==> src/rtl/div_pkg.sv <==
// Shared types and defaults for the sequential restoring divider.
package div_pkg;

    typedef enum logic [1:0] {
        IDLE = 2'd0,
        CALC = 2'd1,
        DONE = 2'd2
    } state_t;

    localparam int DEF_WIDTH = 4;

endpackage

==> src/rtl/div_step.sv <==
// One restoring-division iteration: trial subtract via add-with-complement,
// keep the trial on no-borrow, otherwise restore the shifted remainder.
module div_step #(
    parameter int WIDTH = 4
) (
    input  logic [WIDTH:0]   rem_in,
    input  logic [WIDTH-1:0] divisor,
    output logic [WIDTH:0]   rem_out,
    output logic             q_bit
);

    logic [WIDTH+1:0] sum;

    // rem_in + ~{0,divisor} + 1; the carry out of bit WIDTH means rem_in >= divisor.
    assign sum     = {1'b0, rem_in} + {2'b01, ~divisor} + {{(WIDTH+1){1'b0}}, 1'b1};
    assign q_bit   = sum[WIDTH+1];
    assign rem_out = q_bit ? sum[WIDTH:0] : rem_in;

endmodule

==> src/rtl/seq_divider.sv <==
// Unsigned sequential restoring divider, one quotient bit per cycle, MSB first,
// with independent operand and result valid/ready handshakes.
module seq_divider
    import div_pkg::*;
#(
    parameter int WIDTH = DEF_WIDTH
) (
    input  logic             clk,
    input  logic             rst_n,
    input  logic             in_valid,
    output logic             in_ready,
    input  logic [WIDTH-1:0] dividend,
    input  logic [WIDTH-1:0] divisor,
    output logic             out_valid,
    input  logic             out_ready,
    output logic [WIDTH-1:0] quotient,
    output logic [WIDTH-1:0] remainder,
    output logic             div_by_zero
);

    localparam int CNT_W = $clog2(WIDTH + 1);

    // Handshakes: a transfer happens on a rising edge where valid && ready;
    // in_ready depends only on state, and once out_valid rises the result
    // registers hold until the edge that sees out_ready.
    state_t           state;
    logic [WIDTH-1:0] div_q;
    logic [WIDTH-1:0] quo;
    logic [WIDTH:0]   rem;
    logic [CNT_W-1:0] cnt;
    logic             dbz;

    logic [WIDTH:0]   shifted;
    logic [WIDTH:0]   step_rem;
    logic             step_q;

    assign shifted = (rem << 1) | {{WIDTH{1'b0}}, quo[WIDTH-1]};

    div_step #(.WIDTH(WIDTH)) u_step (
        .rem_in  (shifted),
        .divisor (div_q),
        .rem_out (step_rem),
        .q_bit   (step_q)
    );

    always_ff @(posedge clk or negedge rst_n) begin
        if (!rst_n) begin
            state <= IDLE;
            div_q <= '0;
            quo   <= '0;
            rem   <= '0;
            cnt   <= '0;
            dbz   <= 1'b0;
        end else begin
            case (state)
                IDLE: begin
                    if (in_valid) begin
                        if (divisor == '0) begin
                            quo   <= '1;
                            rem   <= {1'b0, dividend};
                            dbz   <= 1'b1;
                            state <= DONE;
                        end else begin
                            div_q <= divisor;
                            quo   <= dividend;
                            rem   <= '0;
                            cnt   <= '0;
                            dbz   <= 1'b0;
                            state <= CALC;
                        end
                    end
                end
                CALC: begin
                    rem <= step_rem;
                    quo <= {quo[WIDTH-2:0], step_q};
                    cnt <= cnt + 1'b1;
                    // The edge that runs iteration WIDTH-1 is the last one.
                    if (cnt == CNT_W'(WIDTH - 1)) begin
                        state <= DONE;
                    end
                end
                DONE: begin
                    if (out_ready) begin
                        state <= IDLE;
                    end
                end
                default: state <= IDLE;
            endcase
        end
    end

    assign in_ready    = (state == IDLE);
    assign out_valid   = (state == DONE);
    assign quotient    = quo;
    assign remainder   = rem[WIDTH-1:0];
    assign div_by_zero = dbz;

endmodule

==> config.mk <==
export PLATFORM = asap7
export DESIGN_NAME = seq_divider
export DESIGN_NICKNAME = d
export VERILOG_FILES = /design/src/rtl/div_pkg.sv /design/src/rtl/div_step.sv /design/src/rtl/seq_divider.sv
export SDC_FILE = /design/constraint.sdc
export NUM_CORES = 1
export LEC_CHECK = 0
export BUFFER_PORTS_ARGS = -buffer_cell BUFx2_ASAP7_75t_R
export CAP_MARGIN = 20
export CORE_MARGIN = 0.5
export CORE_UTILIZATION = 56
export CORNER = BC
export DETAILED_ROUTE_END_ITERATION = 6
export PLACE_DENSITY_LB_ADDON = 0.15
export SETUP_SLACK_MARGIN = 5.0
export SYNTH_ARGS = -nofsm -noshare
export SYNTH_HDL_FRONTEND = slang
export SYNTH_HIERARCHICAL = 1
export SYNTH_MINIMUM_KEEP_SIZE = 0
export SYNTH_SLANG_ARGS = --single-unit
export TNS_END_PERCENT = 100
==> constraint.sdc <==
# times in ps, capacitances in fF
create_clock -name clk -period 360 [get_ports clk]
set_clock_uncertainty 15 [all_clocks]
set_input_delay 36 -clock clk [delete_from_list [all_inputs] [get_ports clk]]
set_output_delay 36 -clock clk [all_outputs]
set_load 5 [all_outputs]
Word level (Yosys, flattened, before mapping) --
Index checks and enable logic that the tools add are counted.
Word-level totals: logic and storage cells 43, register bits 18, output and inout port bits 11, input bits 12
Operators by class: add/sub/neg operators 3, reduce and logical (&&, ||, !) cells 8, muxes and demuxes 16, equal/unequal tests 7, bitwise logic cells 3
Operator list (count):
- two-way mux 4 bit | 5
- one-hot mux 4 bit (2 select lines) | 2
- AND reduction 3 bit | 3
- two-way mux 2 bit | 4
- adder 5 x 5 -> 6 bit | 1
- adder 6 x 1 -> 6 bit (second input constant) | 1
- two-way mux 3 bit | 2
- inequality test 2 bit (second input constant) | 3
- one-hot mux 2 bit (3 select lines) | 1
- one-hot mux 3 bit (2 select lines) | 1
- bitwise OR 5 x 1 -> 5 bit | 1
- logical NOT 4 bit | 1
- inverter 4 bit | 1
- AND reduction 2 bit | 2
- adder 3 x 1 -> 3 bit (second input constant) | 1
- == test 3 x 2 -> 1 bit (second input constant) | 1
- == test 2 x 1 -> 1 bit (second input constant) | 1
- == test 2 bit (second input constant) | 1
- logical NOT 2 bit | 1
- inequality test 2 x 1 -> 1 bit (second input constant) | 1
- nonzero test 2 bit | 1
- two-way mux 1 bit | 1
- inverter 1 bit | 1

Logic depth before layout (Yosys ltp) --
Gate-level depths: netlist of run 1.
depth in word-level cells 5, mapped depth 12, gate-level depth less buffers 11

Hierarchy --
The synthesis of run 1 kept the hierarchy.
Modules (own cells, without submodules):
- seq_divider | instances 1, seq. area each 6.823 sq um, area an instance 13.968 sq um, cells each 98
- div_step | instances 1, seq. area each 0.000 sq um, area an instance 3.514 sq um, cells each 34

Least setup slack after synthesis of run 1 --
No wires, ideal clock.
kind register -> register, start point reg quo[3], in the netlist quotient[3], end point reg rem[0], data required time 330.3 ps, stages on the path, launching flop included 13, library setup time 14.7 ps, period minus slack after synthesis 302.4 ps, path buffers 1, data arrival time 272.7 ps, slack 57.6 ps, path through DFFASRHQNx1 > INVx1 > INVx1 > AND2x2 > INVx1 > FAx1 > NAND2x1 > AO221x1 > AO21x1 > BUFx6f > AO221x2 > AO221x1 > OA21x2
On the way: word-level cells in the longest chain between the ends 5
RTL lines:
- start: declaration | line seq_divider.sv:28 | logic [WIDTH-1:0] quo;
- start signal: assignment | line seq_divider.sv:65 | quo <= dividend;
- start signal: assignment | line seq_divider.sv:75 | quo <= {quo[WIDTH-2:0], step_q};
- bitwise OR 5 x 1 -> 5 bit | line seq_divider.sv:37 | assign shifted = (rem << 1) | {{WIDTH{1'b0}}, quo[WIDTH-1]};
- adder 5 x 5 -> 6 bit | line div_step.sv:15 | assign sum = {1'b0, rem_in} + {2'b01, ~divisor} + {{(WIDTH+1){1'b0}}, 1'b1};
- adder 6 x 1 -> 6 bit | line div_step.sv:15
- via step_q | line seq_divider.sv:35 | logic step_q;
- two-way mux 4 bit | line div_step.sv:17 | assign rem_out = q_bit ? sum[WIDTH:0] : rem_in;
- via step_rem[0] | line seq_divider.sv:34 | logic [WIDTH:0] step_rem;
- one-hot mux 4 bit (2 select lines) | line seq_divider.sv:55 | case (state)
- end signal: assignment | line seq_divider.sv:60 | rem <= {1'b0, dividend};
- end signal: assignment | line seq_divider.sv:74 | rem <= step_rem;
- end: declaration | line seq_divider.sv:29 | logic [WIDTH:0] rem;
The timed path passes the listed nets, and every way through them passes these cells. A chain may end at the register's enable or synchronous reset.

Final worst setup path of run 1 --
Same ends and word-level chain as after synthesis.

==> metrics.txt, run 1 <==
status complete, no violations; RSZ-0062 raised after global routing false; Final min period 296 ps; ant diodes 0; Worst-Margin Slew 75.7 ps; Max Clk Rate 3380 MHz; syn avg cell area 0.133 µm²; Power per Cell Area approximately 30000 nW/µm²; # port buffers 22; Num CTS Buffers 3; first-pass GRT wire length approximately 570 µm; residual DRC count 0; Final Core Density 69.8%; MaxCap Viol Count 0; hold slack around 1.5 ps; RePlAce Congestion 0.597; HP Class primary input to async pin; leakage power 9.21 nW; Initial Util 58.5%; Clock Pin Slew Worst Setup and Hold Paths 24 ps; Final Worst Setup Slack ~64 ps; crit share post-route a little over 80%; Layout area overhead 19.3%; CP required 366 ps; worst slack after detailed placement about 70 ps; Critical-path top delay cell DFFASRHQNx1; Critical Path, Cell by Cell INVx1, INVx1, AND2x2, INVx1, FAx1, NAND2x1, AO221x1, AO21x1, AO221x2, AO221x1, OA21x2; Pre-antenna DRT Iters 4; Fin. Hold Viols 0; Final ANT Viol Nets 0; final wirelength 325 µm; detailed-placement wirelength estimate around 260 µm; Die X 6.57 µm; Finished Layout Cells 210; PostCTS Resize Cnt 0; IO Pins 23; grt total ovfl 0; routed length per instance 1.55 µm; Startpoint Class flop; Rows 20; latest clock arrival within the worst-skew pair ~33 ps; die area between 40 and 50 µm²; pin count of the biggest net entering global routing 19; maximum VDD drop 0.0131 V; CTS root buf BUFx2; Clock Sinks 18; overall die height 6.57 µm; fin. max-slew vios 0; vias about 1300; Syn Inst Count between 100 and 150; share of cells above drive strength 1 a little under a third; drt via density 6.15; slowest cell delay on critical path 42 ps; Most common cell on crit path INVx1; dpl cells a little over 200; Slew headroom between 70% and 80%; DRT iter0 DRCs 58; CP max FO 5; vias in the first global route 1301; core area slightly below 30 µm²; H-tree Lvls 1; gr usage total 10.4%; critical path arrival 302 ps; setup total negative slack 0 ps; CTS tree built; Post-Syn Area 17.4 µm²; Setup crit end kind flop; nets 185; Setup violations, final 0; Synth warnings 33; CTS Buffer Depth 2; CP Class flop to flop
metal layers:
metal | global-route usage [%] | routed length, µm | up-vias
M3 | 22.5 | 171 | 95
M2 | 23.0 | 119 | 687
M5 | 3.47 | 9 | 0
M4 | 1.69 | 24 | 16
M1 | - | - | 493
M7 | 0 | 0 | -
M6 | 0 | 0 | 0
sequential cells by signal, indices dropped and copies added (netlist names):
name,count
div_by_zero,1
quotient,4
div_q,4
state,2
rem,4
cnt,3
stage by stage:
| step | power (mW) | instance area (µm²) |
|---|---|---|
| 3_3_place_gp | 0.580 | 20.3 |
| 2_1_floorplan | 0.549 | 18.1 |
| 5_1_grt | 0.659 | 20.7 |
| 4_1_cts | 0.634 | 20.7 |
| 3_5_place_dp | 0.586 | 20.3 |
| 6_report | 0.635 | 20.7 |
cell type report:
class | instances | area (µm²)
fillers | 168 | 9.00
multi-input cells | 77 | 8.54
flip-flops and latches | 18 | 6.82
repair buffers | 23 | 1.68
inverters | 30 | 1.36
well taps | 40 | 1.17
tie cells | 18 | 0.787
clock buffers | 4 | 0.394
path summary, 6_finish.rpt:
kind                            slack (ps)  cells after the start           to   startpoint
max in group asynchronous              313                      2  quotient[0]        rst_n
worst max-delay path                    64                     11       rem[0]  quotient[3]
min in group clk                         2                      2     div_q[1]   divisor[1]
worst max register to register          64                     11       rem[0]  quotient[3]
worst min register to register          34                      2  div_by_zero  div_by_zero
worst min-delay path                     1                      2       cnt[2]        rst_n
cells in the final DEF, fill, tap and decap left out, drive strengths merged, types with 4 or more instances in the layout:
| master | n |
|---|---|
| AOI21 | 6 |
| TIEHI | 18 |
| OR3 | 5 |
| OA21 | 6 |
| BUF | 27 |
| AND2 | 5 |
| NAND2 | 4 |
| DFFASRHQN | 18 |
| AO22 | 5 |
| AO221 | 7 |
| AND3 | 4 |
| AO21 | 11 |
| INV | 30 |
| NOR2 | 10 |
| OA211 | 4 |
critical path: cells and delay by family (launching register included):
kind            cells  cell delay [ps]
compound gates      5              110
fa+ha+maj           1               32
buf+inv             3               37
flops               1               42
simple gates        2               46
power by group:
group / switching (mW) / internal, mW
Sequential: 0.0273 / 0.130
Combinational: 0.234 / 0.195
Clock: 0.0244 / 0.0238
Total: 0.286 / 0.349
repair_timing:
item | in CTS | in global routing
setup buffers | 0 | 0
hold buffers | 1 | 0
hold endpoints to repair | 18 | 0
Power figures use the tool's default switching activity.
==> run 2, diff against run 1 <==
Settings changed: CORE_UTILIZATION 56 to 51.
Clock period 360 ps to 250 ps, I/O delays scaled along.
==> metrics.txt, run 2 (synthesized netlist as in run 1, its figures left out) <==
detailed-placement wirelength estimate 257 µm (was 256 µm); FF-to-FF Start quotient[3] (unchanged); CTS tree built (unchanged); Slew headroom 77.6% (was 76.3%); core area 32.8 µm² (was 29.7 µm²); FF-to-FF End rem[3] (was rem[0]); total power 0.992 mW (was 0.635 mW); CP max FO 3 (was 5); Die X 6.84 µm (was 6.57 µm); Final min period 257 ps (was 296 ps); P_int 0.559 mW (was 0.349 mW); Critical-path top delay cell DFFASRHQNx1 (unchanged); drt via density 5.87 (was 6.15); Critical Path, Cell by Cell INVx2, INVx2, AND2x4, INVx3, FAx1, BUFx6f, FAx1, XOR2x2, AO22x1, AO21x1, AO221x1, OA21x2 (was INVx1, INVx1, AND2x2, INVx1, FAx1, NAND2x1, AO221x1, AO21x1, AO221x2, AO221x1, OA21x2); setup total negative slack -23.5 ps (was 0 ps); gr usage total 9.17% (was 10.4%); MaxCap Viol Count 0 (unchanged); Rows 21 (was 20); Power per Cell Area 44000 nW/µm² (was 30600 nW/µm²); switching share of power 43.7% (was 45.0%); Final Core Density 68.7% (was 69.8%); critical path arrival 265 ps (was 302 ps); ant diodes 0 (unchanged); residual DRC count 0 (unchanged); worst slack after detailed placement -17.2 ps (was 72.1 ps); most frequent cells in the layout BUFx2, INVx1, DFFASRHQNx1, TIEHIx1, BUFx3 (was INVx1, BUFx2, DFFASRHQNx1, TIEHIx1, NOR2x1); Final Worst Setup Slack -7.24 ps (was 64.2 ps); Psw 0.433 mW (was 0.286 mW); combinational power share 72.1% (was 67.6%); fin. max-slew vios 0 (unchanged); Worst Hold Depth 3; CTS root buf BUFx2 (unchanged); Clock Sinks 18 (unchanged); pin count of the biggest net entering global routing 19 (unchanged); Setup crit end kind flop (unchanged); Storage cell area 6.82 µm² (unchanged); Hold Path Sink rem[3]; Worst-Margin Slew 71.6 ps (was 75.7 ps); path depth of the worst reg2reg path 12 (was 11); area of the multi-input gates 8.62 µm² (was 8.54 µm²); routed length per instance 1.45 µm (was 1.55 µm); Flop pwr share 22.9% (was 24.8%); hold path start dividend[3]; vias 1355 (was 1291); overall die height 6.84 µm (was 6.57 µm); grt total ovfl 0 (unchanged); Max Clk Rate 3890 MHz (was 3380 MHz); DRT iter0 DRCs 44 (was 58); CP required 258 ps (was 366 ps); Layout area overhead 29.4% (was 19.3%); slowest cell delay on critical path 46 ps (was 42 ps); nets 205 (was 185); Startpoint Class flop (unchanged); Final ANT Viol Nets 0 (unchanged); vias in the first global route 1278 (was 1301); final wirelength 336 µm (was 325 µm); Worst path top cell family by delay compound AO/OA/AOI/OAI gates (unchanged); crit share post-route 103% (was 82.2%); Num CTS Buffers 3 (unchanged); CTS Buffer Depth 2 (unchanged); clock share of power 5.0% (was 7.6%); RSZ-0062 raised after global routing true (was false); CP Class flop to flop (unchanged); status finished, violations left (was complete, no violations); most common cell after layout, fill and taps aside BUFx2 (was INVx1); maximum VDD drop 0.0232 V (was 0.0131 V); leakage power 10.7 nW (was 9.21 nW); HP Class primary input to flop (was primary input to async pin); failing checks negative setup slack; Clock Pin Slew Worst Setup and Hold Paths 23 ps (was 24 ps); reg-to-reg setup timing slack -7 ps (was 64 ps); Pre-antenna DRT Iters 3 (was 4); Fin. Hold Viols 0 (unchanged); fill count 178 (was 168); # port buffers 22 (unchanged); Initial Util 53.1% (was 58.5%); CP bufs+invs 4 (was 3); share of cells above drive strength 1 41.3% (was 31.8%); RePlAce Congestion 0.505 (was 0.597); Setup violations, final 5 (was 0); die area 46.8 µm² (was 43.2 µm²); first-pass GRT wire length 555 µm (was 565 µm); H-tree Lvls 1 (unchanged); IO Pins 23 (unchanged); latest clock arrival within the worst-skew pair 33 ps (about the same)
-- run 2: area by class of cell --
cell class                      count  area share (%)
Inverter                           30            6.35
Multi-Input combinational cell     77            38.3
Timing Repair Buffer               43            15.2
Sequential cell                    18            30.3
Tie cell                           18            3.50
Clock buffer                        3           0.972
Tap cell                           42            5.44
-- run 2: worst max-delay path by stage --
stage | from | endpoint | slack (ps) | cells past startpoint
global placement | div_q[0] | rem[3] | -12 | 10
detailed placement | quotient[3] | rem[3] | -17 | 11
finish | quotient[3] | rem[3] | -7 | 12
global route | quotient[3] | rem[3] | -12 | 12
floorplan | quotient[3] | rem[0] | -34 | 12
CTS | div_q[0] | rem[3] | -3 | 11
-- run 2: routing by layer --
metal	up-vias	GRT usage, %	wire length [µm]
M7	-	0	0
M6	0	0	0
M5	0	3.00	9
M4	16	1.99	26
M3	71	20.1	183
M2	736	19.6	117
M1	532	-	-
-- run 2: what timing repair did --
| action | CTS | global route |
|---|---|---|
| setup endpoints to repair | 5 | 5 |
| gates cloned | 0 | 0 |
| pin swaps | 6 | 2 |
| gates resized for setup | 2 | 0 |
| endpoints found under the hold margin | 22 | 0 |
| hold buffers | 6 | 0 |
| setup buffers | 3 | 1 |
-- run 2: worst min-delay path: cells and delay by family --
kind | cells | cell delay [ps]
compound gates | 2 | 28
buf+inv | 1 | 11
-- run 2: power by group through the flow --
stage / registers (mW) / logic, mW / clock network, mW
after floorplan: 0.223 / 0.574 / 0
after global placement: 0.229 / 0.672 / 0
after detailed placement: 0.230 / 0.678 / 0
after CTS: 0.227 / 0.708 / 0.0504
after global routing: 0.229 / 0.739 / 0.0529
final: 0.227 / 0.715 / 0.0497
-- run 2: through the flow --
stage	hold slack (ps)	instances	cell area, µm²
floorplan	-6.90	148	18.3
global placement	17.9	218	21.4
detailed placement	18.5	218	21.4
CTS	1.40	230	22.4
global route	0.696	231	22.5
finish	1.80	231	22.5
==> run 3, diff against run 2 <==
Settings changed: PLACE_DENSITY from default to 0.82, PLACE_DENSITY_LB_ADDON 0.15 to default.
==> metrics.txt, run 3 (synthesized netlist as in run 1, its figures left out) <==
final wirelength 324 µm (was 336 µm); CP required 256 ps (was 258 ps); share of cells above drive strength 1 41.9% (was 41.3%); Layout area overhead 30.9% (was 29.4%); MaxCap Viol Count 0 (unchanged); P_int 0.580 mW (was 0.559 mW); Critical-path top delay cell DFFASRHQNx1 (unchanged); Final min period 254 ps (was 257 ps); nets 206 (was 205); DR WL M3 168 µm (was 183 µm); CP max FO 3 (unchanged); latest clock arrival within the worst-skew pair 33 ps (about the same); worst slack after detailed placement -17.9 ps (was -17.2 ps); fill count 180 (was 178); DRT iter0 DRCs 70 (was 44); drt via density 5.75 (was 5.87); routed length per instance 1.39 µm (was 1.45 µm); M4 Routed Length 31 µm (was 26 µm); Critical Path, Cell by Cell INVx1, AND2x4, INVx3, FAx1, BUFx6f, NAND2x1, BUFx3, AOI221x1, OA211x2, AO21x1, AO221x1, OA21x2 (was INVx2, INVx2, AND2x4, INVx3, FAx1, BUFx6f, FAx1, XOR2x2, AO22x1, AO21x1, AO221x1, OA21x2); Final Worst Setup Slack -4.43 ps (was -7.24 ps); cell area after layout 22.8 µm² (was 22.5 µm²); core area 32.8 µm² (unchanged); Slew headroom 78.1% (was 77.6%); Rows 21 (unchanged); M2 wire length 117 µm (unchanged); Die X 6.84 µm (unchanged); grt total ovfl 0 (unchanged); Storage cell area 6.82 µm² (unchanged); die area 46.8 µm² (unchanged); Final Core Density 69.5% (was 68.7%); Setup crit end kind flop (unchanged); slowest cell delay on critical path 47 ps (was 46 ps); most common cell after layout, fill and taps aside BUFx2 (unchanged); CP Class flop to flop (unchanged); area of the multi-input gates 8.62 µm² (unchanged); Pre-antenna DRT Iters 3 (unchanged); Final ANT Viol Nets 0 (unchanged); status finished, violations left (unchanged); RePlAce Congestion 0.513 (was 0.505); switching share of power 42.6% (was 43.7%); Psw 0.431 mW (was 0.433 mW); hold slack 1.61 ps (was 1.80 ps); H-tree Lvls 1 (unchanged); crit share post-route 102% (was 103%); pin count of the biggest net entering global routing 19 (unchanged); vias 1340 (was 1355); Setup violations, final 4 (was 5); most frequent cells in the layout BUFx2, INVx1, DFFASRHQNx1, TIEHIx1, BUFx3 (unchanged); RSZ-0062 raised after global routing true (unchanged); detailed-placement wirelength estimate 256 µm (was 257 µm); Max Clk Rate 3930 MHz (was 3890 MHz); gr usage total 9.12% (was 9.17%); Power per Cell Area 44400 nW/µm² (was 44000 nW/µm²); failing checks negative setup slack (unchanged); setup total negative slack -12.6 ps (was -23.5 ps); ant diodes 0 (unchanged); Clock Sinks 18 (unchanged); Num CTS Buffers 3 (unchanged); CTS tree built (unchanged); first-pass GRT wire length 567 µm (was 555 µm); leakage power 10.9 nW (was 10.7 nW); Worst-Margin Slew 70.0 ps (was 71.6 ps); HP Class primary input to flop (unchanged); IO Pins 23 (unchanged); Clock Pin Slew Worst Setup and Hold Paths 23 ps (about the same); vias in the first global route 1326 (was 1278); fin. max-slew vios 0 (unchanged); CTS root buf BUFx2 (unchanged); maximum VDD drop 0.0230 V (was 0.0232 V); Startpoint Class flop (unchanged); clock share of power 6.7% (was 5.0%); overall die height 6.84 µm (unchanged); CTS Buffer Depth 2 (unchanged); combinational power share 70.9% (was 72.1%); Fin. Hold Viols 0 (unchanged); Initial Util 53.1% (unchanged); critical path arrival 261 ps (was 265 ps); Flop pwr share 22.3% (was 22.9%); residual DRC count 0 (unchanged); Post-DP Area 21.3 µm² (was 21.4 µm²); # port buffers 22 (unchanged)
[run 3: critical path, delay by kind of cell (launching register included)]
family                     cells  cell delay [ps]
buffers and inverters          4               53
adders and majority gates      1               17
AOI/OAI and AO/OA              5               84
DFF                            1               47
and+or+nand+nor                2               24
[run 3: power by group through the flow]
| stage | sequential, mW | combinational (mW) | clock (mW) |
|---|---|---|---|
| 5_1_grt | 0.229 | 0.746 | 0.0717 |
| 3_5_place_dp | 0.230 | 0.671 | 0 |
| 4_1_cts | 0.226 | 0.706 | 0.0692 |
| 3_3_place_gp | 0.228 | 0.661 | 0 |
| 6_report | 0.226 | 0.717 | 0.0681 |
| 2_1_floorplan | 0.223 | 0.574 | 0 |
[run 3: path summary, 6_finish.rpt]
| check | slack [ps] | start | depth (start not counted) | end |
|---|---|---|---|---|
| max | -4 | div_q[0] | 12 | rem[2] |
| min | 2 | dividend[1] | 3 | rem[1] |
| max reg2reg | -4 | div_q[0] | 12 | rem[2] |
| min reg2reg | 34 | div_by_zero | 2 | div_by_zero |
| max in group asynchronous | 204 | rst_n | 3 | rem[3] |
| min in group asynchronous | 3 | rst_n | 3 | cnt[0] |
[run 3: final cells by class]
type | count | share of cell area (%)
Tap cell | 42 | 5.38
Clock buffer | 4 | 1.73
Multi-Input combinational cell | 77 | 37.8
Sequential cell | 18 | 30.0
Timing Repair Buffer | 44 | 15.4
Inverter | 30 | 6.27
Tie cell | 18 | 3.46
[run 3: timing repair]
item	4_1_cts	5_1_grt
gates cloned	0	0
hold buffers	6	0
pin swaps	7	2
endpoints found under the setup margin	5	5
resized for setup	2	0
endpoints found under the hold margin	22	0
setup buffers	4	2
[run 3: stage by stage]
| stage | std cells | total power, mW |
|---|---|---|
| detailed placement | 217 | 0.900 |
| global route | 233 | 1.05 |
| finish | 233 | 1.01 |
| floorplan | 148 | 0.797 |
| global placement | 217 | 0.889 |
| CTS | 231 | 1.00 |
[run 3: metal layers]
layer | share of wire [%] | track usage (%)
M2 | 36 | 21.3
M3 | 52 | 18.7
M4 | 9.6 | 2.08
M5 | 2.2 | 2.72
M6 | 0 | 0
M7 | 0 | 0
